### config.mk
export PLATFORM = ihp-sg13g2
export DESIGN_NAME = uart_frame_responder
export DESIGN_NICKNAME = d
export VERILOG_FILES = /design/src/rtl/uart_pkg.sv /design/src/rtl/uart_reg_file.sv /design/src/rtl/uart_frame_responder.sv
export SDC_FILE = /design/constraint.sdc
export NUM_CORES = 1
export LEC_CHECK = 0
export BUFFER_PORTS_ARGS = -buffer_cell sg13g2_buf_4
export CORE_ASPECT_RATIO = 0.5
export CORE_MARGIN = 20
export CORE_UTILIZATION = 61
export CTS_CLUSTER_DIAMETER = 150
export DETAILED_ROUTE_END_ITERATION = 8
export GPL_ROUTABILITY_DRIVEN = 0
export GPL_TIMING_DRIVEN = 0
export HOLD_SLACK_MARGIN = 0.12
export PLACE_DENSITY_LB_ADDON = 0.1
export SETUP_SLACK_MARGIN = 0.15
export SLEW_MARGIN = 40
export SYNTH_ARGS = -nofsm -noshare
export SYNTH_HDL_FRONTEND = slang
export SYNTH_HIERARCHICAL = 1
export SYNTH_SLANG_ARGS = --single-unit
### constraint.sdc
create_clock -name clk -period 2.47 [get_ports clk]
set_input_delay 0.247 -clock clk [delete_from_list [all_inputs] [get_ports clk]]
set_output_delay 0.247 -clock clk [all_outputs]
set_load 0.005 [all_outputs]
### src/rtl/uart_pkg.sv
// Shared byte constants, frame length and FSM state encoding for the UART frame responder.
// Optional macro UART_RESP_CHECKSUM_EN adds a trailing checksum byte to every frame.
package uart_pkg;

    localparam logic [7:0] SYNC_BYTE = 8'hA5;
    localparam logic [7:0] ACK_BYTE  = 8'h06;
    localparam logic [7:0] NAK_BYTE  = 8'h15;
    localparam logic [7:0] CMD_WRITE = 8'h01;
    localparam logic [7:0] CMD_READ  = 8'h02;

`ifdef UART_RESP_CHECKSUM_EN
    localparam int FRAME_LEN = 5;
`else
    localparam int FRAME_LEN = 4;
`endif

    typedef enum logic [2:0] {
        IDLE  = 3'd0,
        POP   = 3'd1,
        CAPT  = 3'd2,
        EXEC  = 3'd3,
        RESP0 = 3'd4,
        RESP1 = 3'd5
    } state_t;

endpackage

### src/rtl/uart_reg_file.sv
// Byte-wide register file: one synchronous write port, one combinational read port,
// all entries cleared by synchronous reset.
module uart_reg_file #(
    parameter int DEPTH = 16,
    parameter int AW    = 4
) (
    input  logic          clk,
    input  logic          reset,
    input  logic          wr_en,
    input  logic [AW-1:0] wr_addr,
    input  logic [7:0]    wr_data,
    input  logic [AW-1:0] rd_addr,
    output logic [7:0]    rd_data
);

    logic [7:0] regs [DEPTH];

    always_ff @(posedge clk) begin
        if (reset) begin
            for (int i = 0; i < DEPTH; i++) begin
                regs[i] <= 8'h00;
            end
        end else if (wr_en) begin
            regs[wr_addr] <= wr_data;
        end
    end

    assign rd_data = regs[rd_addr];

endmodule

### src/rtl/uart_frame_responder.sv
// Parses SYNC/CMD/ADDR/DATA frames from an RX FIFO, executes register reads/writes and
// pushes ACK/NAK (+ read data) to a TX FIFO. Macro UART_RESP_CHECKSUM_EN adds a CHK byte.
//
// state | meaning
// IDLE  | wait for an RX byte; count the inter-byte gap while a frame is pending
// POP   | rx_fifo_rd_en high for this single cycle
// CAPT  | FIFO data valid; store byte and advance the byte index
// EXEC  | validate frame, commit write, prepare response bytes
// RESP0 | push ACK/NAK once the TX FIFO has room
// RESP1 | push read data once the TX FIFO has room
module uart_frame_responder
    import uart_pkg::*;
#(
    parameter int REG_DEPTH      = 16,
    parameter int TIMEOUT_CYCLES = 50000
) (
    input  logic       clk,
    input  logic       reset,
    input  logic       rx_fifo_empty,
    input  logic [7:0] rx_fifo_data,
    output logic       rx_fifo_rd_en,
    input  logic       tx_fifo_full,
    output logic       tx_fifo_wr_en,
    output logic [7:0] tx_fifo_data,
    output logic       reg_wr_pulse,
    output logic [7:0] reg_wr_addr,
    output logic [7:0] reg_wr_data,
    output logic       busy
);

    localparam int          AW       = (REG_DEPTH > 1) ? $clog2(REG_DEPTH) : 1;
    localparam int          TW       = $clog2(TIMEOUT_CYCLES + 1);
    localparam logic [2:0]  LAST_IDX = 3'(FRAME_LEN - 1);
    localparam logic [TW-1:0] GAP_MAX = TW'(TIMEOUT_CYCLES);

    state_t        state;
    logic [2:0]    byte_idx;
    logic [TW-1:0] gap_cnt;
    logic [7:0]    frame_cmd;
    logic [7:0]    frame_addr;
    logic [7:0]    frame_data;
    logic [7:0]    resp0_byte;
    logic [7:0]    resp1_byte;
    logic          resp1_pending;
    logic [7:0]    rd_data;
    logic          cmd_ok;
    logic          addr_ok;
    logic          chk_ok;
    logic          frame_ok;
    logic          reg_we;

`ifdef UART_RESP_CHECKSUM_EN
    logic [7:0]    frame_chk;
    assign chk_ok = (frame_chk == (frame_cmd ^ frame_addr ^ frame_data));
`else
    assign chk_ok = 1'b1;
`endif

    assign cmd_ok   = (frame_cmd == CMD_WRITE) || (frame_cmd == CMD_READ);
    assign addr_ok  = (32'(frame_addr) < REG_DEPTH);
    assign frame_ok = cmd_ok && addr_ok && chk_ok;
    assign reg_we   = (state == EXEC) && frame_ok && (frame_cmd == CMD_WRITE);
    assign busy     = (state != IDLE);

    uart_reg_file #(
        .DEPTH (REG_DEPTH),
        .AW    (AW)
    ) u_reg_file (
        .clk     (clk),
        .reset   (reset),
        .wr_en   (reg_we),
        .wr_addr (frame_addr[AW-1:0]),
        .wr_data (frame_data),
        .rd_addr (frame_addr[AW-1:0]),
        .rd_data (rd_data)
    );

    always_ff @(posedge clk) begin
        if (reset) begin
            state         <= IDLE;
            byte_idx      <= 3'd0;
            gap_cnt       <= '0;
            frame_cmd     <= 8'h00;
            frame_addr    <= 8'h00;
            frame_data    <= 8'h00;
`ifdef UART_RESP_CHECKSUM_EN
            frame_chk     <= 8'h00;
`endif
            resp0_byte    <= 8'h00;
            resp1_byte    <= 8'h00;
            resp1_pending <= 1'b0;
            rx_fifo_rd_en <= 1'b0;
            tx_fifo_wr_en <= 1'b0;
            tx_fifo_data  <= 8'h00;
            reg_wr_pulse  <= 1'b0;
            reg_wr_addr   <= 8'h00;
            reg_wr_data   <= 8'h00;
        end else begin
            rx_fifo_rd_en <= 1'b0;
            tx_fifo_wr_en <= 1'b0;
            reg_wr_pulse  <= 1'b0;

            case (state)
                IDLE: begin
                    if (!rx_fifo_empty) begin
                        state         <= POP;
                        rx_fifo_rd_en <= 1'b1;
                    end else if (byte_idx != 3'd0) begin
                        // A stalled frame is abandoned silently once the gap overruns
                        if (gap_cnt == GAP_MAX) begin
                            byte_idx <= 3'd0;
                            gap_cnt  <= '0;
                        end else begin
                            gap_cnt <= gap_cnt + TW'(1);
                        end
                    end
                end

                POP: begin
                    state <= CAPT;
                end

                CAPT: begin
                    gap_cnt <= '0;
                    state   <= IDLE;
                    case (byte_idx)
                        3'd0: begin
                            if (rx_fifo_data == SYNC_BYTE) begin
                                byte_idx <= 3'd1;
                            end
                        end
                        3'd1: frame_cmd  <= rx_fifo_data;
                        3'd2: frame_addr <= rx_fifo_data;
                        3'd3: frame_data <= rx_fifo_data;
`ifdef UART_RESP_CHECKSUM_EN
                        3'd4: frame_chk  <= rx_fifo_data;
`endif
                        default: ;
                    endcase
                    if (byte_idx != 3'd0) begin
                        if (byte_idx == LAST_IDX) begin
                            byte_idx <= 3'd0;
                            state    <= EXEC;
                        end else begin
                            byte_idx <= byte_idx + 3'd1;
                        end
                    end
                end

                EXEC: begin
                    state      <= RESP0;
                    resp1_byte <= rd_data;
                    if (frame_ok) begin
                        resp0_byte    <= ACK_BYTE;
                        resp1_pending <= (frame_cmd == CMD_READ);
                        if (frame_cmd == CMD_WRITE) begin
                            reg_wr_pulse <= 1'b1;
                            reg_wr_addr  <= frame_addr;
                            reg_wr_data  <= frame_data;
                        end
                    end else begin
                        resp0_byte    <= NAK_BYTE;
                        resp1_pending <= 1'b0;
                    end
                end

                RESP0: begin
                    if (!tx_fifo_full) begin
                        tx_fifo_wr_en <= 1'b1;
                        tx_fifo_data  <= resp0_byte;
                        state         <= resp1_pending ? RESP1 : IDLE;
                    end
                end

                RESP1: begin
                    // Skip the cycle of the previous push so the full flag has caught up
                    if (!tx_fifo_full && !tx_fifo_wr_en) begin
                        tx_fifo_wr_en <= 1'b1;
                        tx_fifo_data  <= resp1_byte;
                        state         <= IDLE;
                    end
                end

                default: begin
                    state <= IDLE;
                end
            endcase
        end
    end

endmodule

# Word-level counts from Yosys, hierarchy flattened
# Memory sizes are Yosys's and may differ from the RTL's. A register that Yosys moved wholly into a read port is not among the register bits.
# Index checks and enable logic that the tools add are counted.
# W data, S select, Z words.
# word_totals
mem_bits_ro	0
mem_count	1
ram_bits	128
input_bits	12
register_bits	82
output_inout_bits	28
latch_bits	0
elab_cells	102
# classes
n_reduce_logical	24
add_sub_neg	2
multipliers	0
div_mod_pow	0
n_eq_ne	20
n_shift	0
muxes	37
magnitude_cmp	1
n_bitwise	3
# memory_table
memory	depth	word_bits	rd	rd_ports_with_merged_regs	wr	line	rtl
u_reg_file.regs	16	8	1	1	16	uart_reg_file.sv:16	logic [7:0] regs [DEPTH];
# op_table
op	n
$mux W16	3
$mux W3	11
$pmux W16 S2	1
$mux W8	3
$pmux W3 S6	1
$add A16 B1 Y16 const B	1
$eq A16 B16 Y1 const B	1
$pmux W8 S2	1
$eq A3 B2 Y1 const B	4
$ne A2 B2 Y1 const B	6
$reduce_and A3 Y1	4
$mux W1	11
$eq A8 B1 Y1 const B	1
$eq A8 B2 Y1 const B	1
$eq A8 B8 Y1 const B	1
$lt A8 B5 Y1 const B	1
$reduce_or A8 Y1	1
$eq A3 B1 Y1 const B	2
$eq A3 B3 Y1 const B	2
$logic_not A3 Y1	2
$ne A3 B3 Y1 const B	2
$pmux W3 S2	1
$reduce_and A2 Y1	3
$reduce_and A6 Y1	1
other kinds (13)	22

# Longest topological paths before layout
# Gate-level depths: netlist of the first run.
# depth
depth_word	10
ltp_mapped	11
depth_no_buf	7

# Hierarchy
# Netlist of the first run, hierarchy kept.
# modules_own_cells
module	instances	area_each_um2	cells_each	seq_area_each_um2
uart_reg_file	1	12272.0	530	6270.6
uart_frame_responder	1	7357.2	430	4164.0

# Worst setup path after synthesis of the first run
# OpenSTA, ideal clock, no wires.
# synth_path
kind	register to register
start	reg state[2]
end	mem u_reg_file.regs[13][0]
n_path_buf	4
synth_period_minus_slack_ns	1.713
t_arrival_ns	1.591
stages_incl_launch_ff	12
setup_slack_ns	0.757
t_required_ns	2.348
setup_ns	0.122
cell_sequence	dfrbpq_1 > buf_8 > nand3b_1 > nor4_2 > nand3_1 > inv_4 > buf_8 > nand3b_1 > buf_4 > nor3_2 > buf_4 > mux2_1
# synth_lines
element	line	rtl
start: declaration	uart_frame_responder.sv:36	state_t state;
start signal: assignment	uart_frame_responder.sv:171	state <= resp1_pending ? RESP1 : IDLE;
end: declaration	uart_reg_file.sv:16	

==> flow_metrics.py, run 1 <==
metrics = {
    "clocking": {
        "clock_path_buffers": 3,
        "path_clk_slew_ns": 0.03,
        "cts_buffers": 32,
        "insertion_delay_ns": 0.30,
        "tritoncts": "done",
        "cts.sinks": 213,
        "clock_tree.root_cell": "buf_8",
        "cts_max_level": 2,
    },
    "synth": {
        "seq_area_frac_synth": 0.532,
        "yosysWarnings": 4,
        "yosys_register_bits": 213,
        "synth_cell_types": 38,
        "syn_area_um2": 19600,
        "synth_cells": 960,
        "syn_area_per_cell_um2": 20.4,
    },
    "timing": {
        "hold_viol": 0,
        "drv_slew": 0,
        "drv_fanout": 0,
        "min_period_over_period": 0.887,
        "tightest_slew_ns": 0.508,
        "slew-limit-headroom": 0.797,
        "layout_min_cycle_time_ns": 2.19,
        "skew_ns": 0.0127,
        "tns_ns": 0,
        "rsz0062_at_grt": "no",
        "setup-violations-final": 0,
        "maxClockFrequency_ghz": 0.456,
        "holdWs_ns": 0.140,
    },
    "detailed_routing": {
        "drt.antenna.violating_nets": 0,
        "drc": 0,
        "vias": 7759,
        "viasPerCell": 5.97,
        "wl_per_cell_um": 30.3,
        "drt-metal2-wl_um": 20700,
        "dr.pass1.iters": 4,
        "routed_wl_um": 39400,
        "wl_metal4_um": 1150,
        "metal3WireLength_um": 17500,
        "drt-initial-drc-count": 420,
    },
    "final_layout": {
        "drive_gt1_frac": 0.118,
        "finalNetCount": 1312,
        "layout_common_cells": "213 x dfrbpq_1, 213 x tiehi, 140 x nor2b_1",
        "syn_to_final_growth_pct": 20.2,
        "n_antenna_cell": 0,
        "nFillCells": 1219,
    },
    "worst_setup_path": {
        "r2r_cells": 15,
        "critical_path.max_fanout": 8,
        "reg2reg_to": "u_reg_file/regs[7][0]",
        "critPathLaunch": "state[2]",
        "cp-start-kind": "flip-flop",
        "ff2ff_setup_slack_ns": 0.28,
        "path_class": "flip-flop to flip-flop",
        "end_kind": "flip-flop",
        "worstPathArrival_ns": 2.36,
        "required_ns": 2.64,
        "r2r-start": "state[2]",
    },
    "floorplan": {
        "rows": 32,
        "taps": 0,
        "coreArea_um2": 30700,
        "fp.dieArea_um2": 49000,
        "fp.dieW_um": 294,
        "num_io_pins": 40,
        "initial_core_util": 0.640,
        "dieHeight_um": 167,
    },
    "flow_run": {
        "drv_cap": 0,
    },
    "min_path": {
        "hp-start": "rx_fifo_data[0]",
        "hp-class": "input pin to flip-flop",
        "min_to": "frame_data[0]",
        "min_path_cells": 3,
    },
    "power_and_ir_drop": {
        "cellLeakagePower_nw": 597,
        "p_int_mw": 6.56,
        "p_sw_mw": 1.12,
        "peakVddDrop_v": 0.00588,
        "switching_share": 0.146,
        "combPwrFrac": 0.024,
        "p_per_area_nw_per_um2": 326,
        "seqPwrFrac": 0.611,
        "clkPwrFrac": 0.365,
    },
    "placement": {
        "port-buffer-count": 38,
        "hpwl_um": 29700,
    },
    "global_routing": {
        "grt_pass1_wl_um": 58900,
        "grt_max_degree": 9,
        "grt_pass1_vias": 8065,
        "track_usage": 0.103,
        "antenna_found_initial": 0,
        "grt.overflow.total": 0,
    },
    "outcome": {
        "outcome": "finished clean",
    },
}
registers in the layout, indices dropped and copies added, names as in the netlist, 3 cells and up:
| signal | flops |
|---|---|
| frame_data | 8 |
| reg_wr_data | 8 |
| resp1_byte | 8 |
| reg_wr_addr | 8 |
| resp0_byte | 3 |
| frame_cmd | 8 |
| frame_addr | 8 |
| tx_fifo_data | 8 |
| byte_idx | 3 |
| gap_cnt | 16 |
| u_reg_file/regs | 128 |
| state | 3 |
final cells by class:
class,instances,area (µm²),share of cell area
sequential,213,10400,0.442
clock buffer,34,1410,0.0598
buffer,83,867,0.0368
timing repair buffer,95,1020,0.0431
inverter,16,94.3,0.00400
multi-input combinational,646,8220,0.348
tie,213,1550,0.0655
cell families (layout without fill, tap and decap cells):
logic type	after synthesis	count (layout)	share of synthesized area
simple gates	373	373	0.177
flops	213	213	0.532
mux	161	161	0.181
compound gates	103	103	0.0538
buf+inv	99	228	0.0490
xor+xnor	9	9	0.00666
other cells	2	213	0.000739
Yosys cell counts (all sizes together):
master	n	area (µm²)
dfrbpq	213	10400
nor2b	140	1270
mux2	129	2340
nand2	106	835
buf	83	867
a21oi	62	611
mux4	32	1220
nor2	28	203
a22oi	21	228
nand2b	20	187
nor3	19	238
inv	16	94.3
nor4	16	240
o21ai	13	118
and2	7	63.5
nand3	7	63.5
or4	7	102
a221oi	6	87.1
or3	6	76.2
nand3b	5	63.5
or2	5	45.4
xnor2	5	72.6
xor2	4	58.1
and3	3	38.1
nand4	3	32.7
tiehi	2	14.5
a21o	1	12.7
and4	1	14.5
through the flow:
stage                     cell area (µm²)  setup WS [ns]  total power [mW]  utilization  instances
after floorplan                     21200          0.757              4.83            -       1171
after global placement              21700          0.441              4.88        0.708       1209
after detailed placement            22100          0.106              4.90        0.720       1259
after CTS                           23600          0.233              7.68        0.769       1299
after global routing                23600          0.206              7.83        0.769       1300
final                               23600          0.279              7.68        0.769       1300
power by group through the flow:
stage	logic (mW)	registers (mW)	clock network, mW
after floorplan	0.103	4.73	0
after global placement	0.154	4.73	0
after detailed placement	0.173	4.73	0
after CTS	0.179	4.69	2.81
after global routing	0.208	4.69	2.93
final	0.187	4.69	2.80
routing by layer:
metal,up-vias,share of wire,GRT usage
Metal5,-,0,0
Metal4,0,0.029,0.00192
Metal3,177,0.44,0.166
Metal2,3598,0.53,0.252
Metal1,3984,-,-
worst max-delay path: stages, from the launching register on:
cell      delay [ns]
dfrbpq_1        0.18
buf_8           0.08
buf_1           0.13
nand3b_1        0.13
buf_4           0.11
nor4_2          0.20
nand3_1         0.13
buf_4           0.12
inv_4           0.04
buf_8           0.07
buf_1           0.17
nand3b_1        0.13
buf_4           0.14
nor3_2          0.10
buf_4           0.17
mux2_1          0.18
worst max path at each step:
stage | end | slack [ns] | depth (start not counted)
2_1_floorplan | u_reg_file/regs[13][0] | 0.76 | 11
3_3_place_gp | u_reg_file/regs[1][6] | 0.44 | 10
3_5_place_dp | u_reg_file/regs[15][1] | 0.11 | 13
4_1_cts | u_reg_file/regs[15][5] | 0.23 | 14
5_1_grt | u_reg_file/regs[7][0] | 0.21 | 15
6_report | u_reg_file/regs[7][0] | 0.28 | 15
repair_timing:
| item | CTS | global route |
|---|---|---|
| hold buffers | 4 | 0 |
| hold endpoints to repair | 4 | 0 |
| setup buffers | 2 | 1 |
| endpoints found under the setup margin | 120 | 61 |
| gates resized for setup | 0 | 0 |
| pin swaps | 1 | 0 |
No activity file was read; power rests on OpenSTA's default activity.
==> inputs of run 2 (changes only) <==
- GPL_ROUTABILITY_DRIVEN: 0 -> 1
- GPL_TIMING_DRIVEN: 0 -> default
==> flow_metrics.py, run 2 (synthesized netlist as in run 1, its figures left out) <==
metrics = {
    "outcome": {
        "outcome": "finished clean",
    },
    "clocking": {
        "tritoncts": "done",
        "path_clk_slew_ns": 0.03,
        "cts.sinks": 213,
        "clock_tree.root_cell": "buf_8",
        "cts_buffers": 32,
        "hold_buffers": 2,
        "postCtsSetupBuffers": 0,
        "insertion_delay_ns": 0.30,
        "cts_resized": 0,
        "clock_path_buffers": 3,
        "cts_max_level": 2,
    },
    "floorplan": {
        "fp.dieW_um": 294,
        "num_io_pins": 40,
        "dieHeight_um": 167,
        "rows": 32,
        "coreArea_um2": 30700,
        "taps": 0,
        "initial_core_util": 0.640,
        "fp.dieArea_um2": 49000,
    },
    "worst_setup_path": {
        "crit_buf_inv": 2,
        "critPathSlowestCell": "nor3_2",
        "worstPathArrival_ns": 2.30,
        "ff2ff_setup_slack_ns": 0.34,
        "cp_cell_sequence": "nand3b_1, nor4_2, nand3_1, inv_4, nand3b_1, buf_1, nor3_2, mux2_1",
        "required_ns": 2.64,
        "critical_path.max_fanout": 8,
        "end_kind": "flip-flop",
        "critPathMaxStageDelay_ns": 0.41,
        "path_delay_family": "simple AND/OR/NAND/NOR gates",
        "path_class": "flip-flop to flip-flop",
        "cp_common_cell": "nand3b_1",
        "cp-start-kind": "flip-flop",
        "r2r-start": "state[0]",
        "reg2reg_to": "u_reg_file/regs[15][7]",
        "r2r_cells": 8,
    },
    "final_layout": {
        "syn_to_final_growth_pct": 16.7,
        "post-route-util": 0.747,
        "layout.cells.non_filler": 1245,
        "largestRegisters": "u_reg_file/regs: 128 flops, gap_cnt: 16 flops",
        "layout_common_cells": "213 x dfrbpq_1, 213 x tiehi, 140 x nor2b_1",
        "largest_register": "u_reg_file/regs",
        "drive_gt1_frac": 0.0956,
        "finalNetCount": 1257,
        "nFillCells": 1231,
        "n_antenna_cell": 0,
        "largest_register_ffs": 128,
    },
    "placement": {
        "gp_congestion": 0.453,
        "port-buffer-count": 39,
        "hpwl_um": 24800,
        "dp_slack_ns": 0.391,
        "dpl.cell_count": 1209,
    },
    "detailed_routing": {
        "drt.antenna.violating_nets": 0,
        "vias": 7376,
        "drt-initial-drc-count": 323,
        "dr.pass1.iters": 4,
        "wl_per_cell_um": 26.8,
        "viasPerCell": 5.92,
        "drc": 0,
        "routed_wl_um": 33400,
    },
    "timing": {
        "maxClockFrequency_ghz": 0.470,
        "tns_ns": 0,
        "skew_ns": 0.0103,
        "slew-limit-headroom": 0.826,
        "drv_fanout": 0,
        "rsz0062_at_grt": "no",
        "min_period_over_period": 0.862,
        "layout_min_cycle_time_ns": 2.13,
        "tightest_slew_ns": 0.437,
        "setup-violations-final": 0,
        "hold_viol": 0,
        "worst_slack_ns": 0.340,
        "drv_slew": 0,
    },
    "power_and_ir_drop": {
        "clkPwrFrac": 0.366,
        "p_per_area_nw_per_um2": 334,
        "p_sw_mw": 1.11,
        "switching_share": 0.145,
        "seqPwrFrac": 0.613,
        "p_total_mw": 7.66,
        "combPwrFrac": 0.021,
        "peakVddDrop_v": 0.00410,
        "cellLeakagePower_nw": 633,
        "p_int_mw": 6.55,
    },
    "global_routing": {
        "grt_max_degree": 9,
        "track_usage": 0.0886,
        "grt.overflow.total": 0,
        "grt_pass1_vias": 7796,
        "grt_pass1_wl_um": 52600,
        "antenna_found_initial": 0,
    },
    "min_path": {
        "hp-start": "rx_fifo_data[4]",
        "hp-class": "input pin to flip-flop",
        "min_path_cells": 3,
        "min_to": "frame_addr[4]",
    },
    "flow_run": {
        "drv_cap": 0,
    },
}
-- run 2: worst max path at each step --
stage / endpoint / cells past startpoint / startpoint
2_1_floorplan: u_reg_file/regs[13][0] / 11 / state[2]
3_3_place_gp: u_reg_file/regs[15][4] / 8 / state[0]
3_5_place_dp: u_reg_file/regs[15][4] / 8 / state[0]
4_1_cts: u_reg_file/regs[15][7] / 8 / state[0]
5_1_grt: u_reg_file/regs[3][4] / 8 / state[0]
6_report: u_reg_file/regs[15][7] / 8 / state[0]
-- run 2: worst min-delay path: stages --
cell,delay [ns]
buf_4,0.07
nand2_1,0.03
a21oi_1,0.05
-- run 2: power groups by stage --
| stage | Sequential (mW) | Combinational, mW | Clock [mW] |
|---|---|---|---|
| floorplan | 4.73 | 0.103 | 0 |
| global placement | 4.73 | 0.150 | 0 |
| detailed placement | 4.73 | 0.152 | 0 |
| CTS | 4.69 | 0.155 | 2.82 |
| global route | 4.69 | 0.182 | 2.94 |
| finish | 4.69 | 0.161 | 2.80 |
-- run 2: per-stage QoR --
step                hold WS (ns)  instance area [µm²]
floorplan                  0.263                21200
global placement           0.266                21500
detailed placement         0.268                21500
CTS                        0.120                22900
global route               0.123                22900
finish                     0.140                22900
-- run 2: metal layers --
metal   track usage  routed length [µm]
Metal2        0.214               17600
Metal3        0.147               14900
Metal4            0                 821
Metal5            0                   0
-- run 2: layout make-up --
class	instances	area, µm²	share of cell area
Inverter	16	94.3	0.00412
Clock buffer	34	1410	0.0616
Tie cell	213	1550	0.0675
Multi-Input combinational cell	646	8220	0.359
Timing Repair Buffer	123	1200	0.0522
Sequential cell	213	10400	0.456
==> inputs of run 3 (changes only) <==
--- a/config.mk
+++ b/config.mk
@@ -13,5 +13,4 @@
 export DETAILED_ROUTE_END_ITERATION = 8
 export GPL_ROUTABILITY_DRIVEN = 1
-export HOLD_SLACK_MARGIN = 0.12
 export PLACE_DENSITY_LB_ADDON = 0.1
 export SETUP_SLACK_MARGIN = 0.15
==> constraint.sdc (replaced) <==
create_clock -name clk -period 2.47 [get_ports clk]
set_input_delay 0.3705 -clock clk [delete_from_list [all_inputs] [get_ports clk]]
set_output_delay 0.3705 -clock clk [all_outputs]
set_load 0.005 [all_outputs]
==> flow_metrics.py, run 3 (synthesized netlist as in run 1, its figures left out) <==
metrics = {
    "outcome": {
        "outcome": "finished clean",
    },
    "worst_setup_path": {
        "critPathMaxStageDelay_ns": 0.45,
        "crit_buf_inv": 2,
        "cp_common_cell": "nand3b_1",
        "end_kind": "flip-flop",
        "required_ns": 2.64,
        "path_depth": 8,
        "r2r_cells": 8,
        "critPathSlowestCell": "nor3_2",
        "path_delay_family": "simple AND/OR/NAND/NOR gates",
        "critical_path.max_fanout": 8,
        "cp-start-kind": "flip-flop",
        "cp_cell_sequence": "nand3b_1, nor4_2, nand3_1, inv_4, nand3b_1, buf_1, nor3_2, mux2_1",
        "worstPathArrival_ns": 2.36,
        "path_class": "flip-flop to flip-flop",
    },
    "global_routing": {
        "grt.overflow.total": 0,
        "grt_pass1_wl_um": 52000,
        "grt_busiest_layer": "Metal2",
        "track_usage": 0.0877,
        "grt_max_degree": 9,
        "grtUsagemetal3": 0.142,
        "metal2_usage": 0.216,
        "grt_use_metal4": 0,
        "antenna_found_initial": 0,
        "grt_pass1_vias": 7592,
    },
    "clocking": {
        "hold_buffers": 0,
        "cts_resized": 0,
        "cts_buffers": 32,
        "path_clk_slew_ns": 0.03,
        "tritoncts": "done",
        "insertion_delay_ns": 0.29,
        "cts.sinks": 213,
        "clock_path_buffers": 3,
        "postCtsSetupBuffers": 0,
        "clock_tree.root_cell": "buf_8",
        "cts_max_level": 2,
    },
    "detailed_routing": {
        "wl_metal4_um": 843,
        "drt-metal2-wl_um": 17500,
        "dr.pass1.iters": 4,
        "drc": 0,
        "drt-initial-drc-count": 353,
        "drt.antenna.violating_nets": 0,
        "vias": 7340,
        "routed_wl_um": 33100,
        "viasPerCell": 5.91,
        "metal3WireLength_um": 14700,
        "wl_per_cell_um": 26.6,
    },
    "timing": {
        "tns_ns": 0,
        "holdWs_ns": 0.230,
        "hold_viol": 0,
        "drv_slew": 0,
        "skew_ns": 0.00633,
        "drv_fanout": 0,
        "maxClockFrequency_ghz": 0.457,
        "tightest_slew_ns": 0.478,
        "setup-violations-final": 0,
        "layout_min_cycle_time_ns": 2.19,
        "min_period_over_period": 0.887,
        "rsz0062_at_grt": "no",
        "slew-limit-headroom": 0.809,
    },
    "final_layout": {
        "largest_register": "u_reg_file/regs",
        "largestRegisters": "u_reg_file/regs: 128 flops, gap_cnt: 16 flops",
        "largest_register_ffs": 128,
        "finalNetCount": 1253,
        "n_antenna_cell": 0,
        "fin_area_um2": 22900,
        "syn_to_final_growth_pct": 16.4,
        "nFillCells": 1229,
        "drive_gt1_frac": 0.0975,
        "layout_common_cells": "213 x dfrbpq_1, 213 x tiehi, 140 x nor2b_1",
    },
    "floorplan": {
        "fp.dieArea_um2": 49000,
        "num_io_pins": 40,
        "initial_core_util": 0.640,
        "rows": 32,
        "fp.dieW_um": 294,
        "coreArea_um2": 30700,
        "taps": 0,
        "dieHeight_um": 167,
    },
    "flow_run": {
        "drv_cap": 0,
    },
    "power_and_ir_drop": {
        "p_int_mw": 6.55,
        "combPwrFrac": 0.021,
        "switching_share": 0.143,
        "peakVddDrop_v": 0.00515,
        "clkPwrFrac": 0.365,
        "p_per_area_nw_per_um2": 334,
        "p_sw_mw": 1.09,
        "cellLeakagePower_nw": 636,
        "seqPwrFrac": 0.614,
    },
    "min_path": {
        "min_path_cells": 2,
        "hp-class": "input pin to flip-flop",
    },
    "placement": {
        "port-buffer-count": 39,
        "placed_area_um2": 21400,
        "hpwl_um": 24800,
        "gp_congestion": 0.453,
    },
}
-- run 3: cell type report --
cell class	count	area [µm²]	area share
flip-flops and latches	213	10400	0.457
multi-input cells	646	8220	0.360
tie cells	213	1550	0.0676
clock buffers	34	1410	0.0618
repair buffers	119	1150	0.0504
inverters	16	94.3	0.00413
-- run 3: through the flow --
stage	instances	total power, mW	util	setup slack, ns
floorplan	1171	4.83	-	0.757
global placement	1207	4.88	0.700	0.394
detailed placement	1207	4.88	0.700	0.334
CTS	1241	7.66	0.746	0.309
global route	1241	7.79	0.746	0.178
finish	1241	7.64	0.746	0.280
-- run 3: worst paths after layout --
path | startpoint | endpoint | slack (ns)
max | state[0] | u_reg_file/regs[15][1] | 0.28
min | rx_fifo_empty | rx_fifo_rd_en | 0.23
max reg2reg | state[0] | u_reg_file/regs[15][1] | 0.28
min reg2reg | reg_wr_addr[5] | reg_wr_addr[5] | 0.28
-- run 3: routing by layer --
layer,vias up,part of all wire
Metal2,3326,0.53
Metal5,-,0.00051
Metal1,3858,-
Metal3,154,0.44
Metal4,2,0.025
-- run 3: power by group through the flow --
stage | combinational [mW] | sequential [mW] | clock, mW
after CTS | 0.152 | 4.69 | 2.82
after global routing | 0.178 | 4.69 | 2.93
after global placement | 0.151 | 4.73 | 0
final | 0.158 | 4.69 | 2.79
after detailed placement | 0.151 | 4.73 | 0
after floorplan | 0.103 | 4.73 | 0
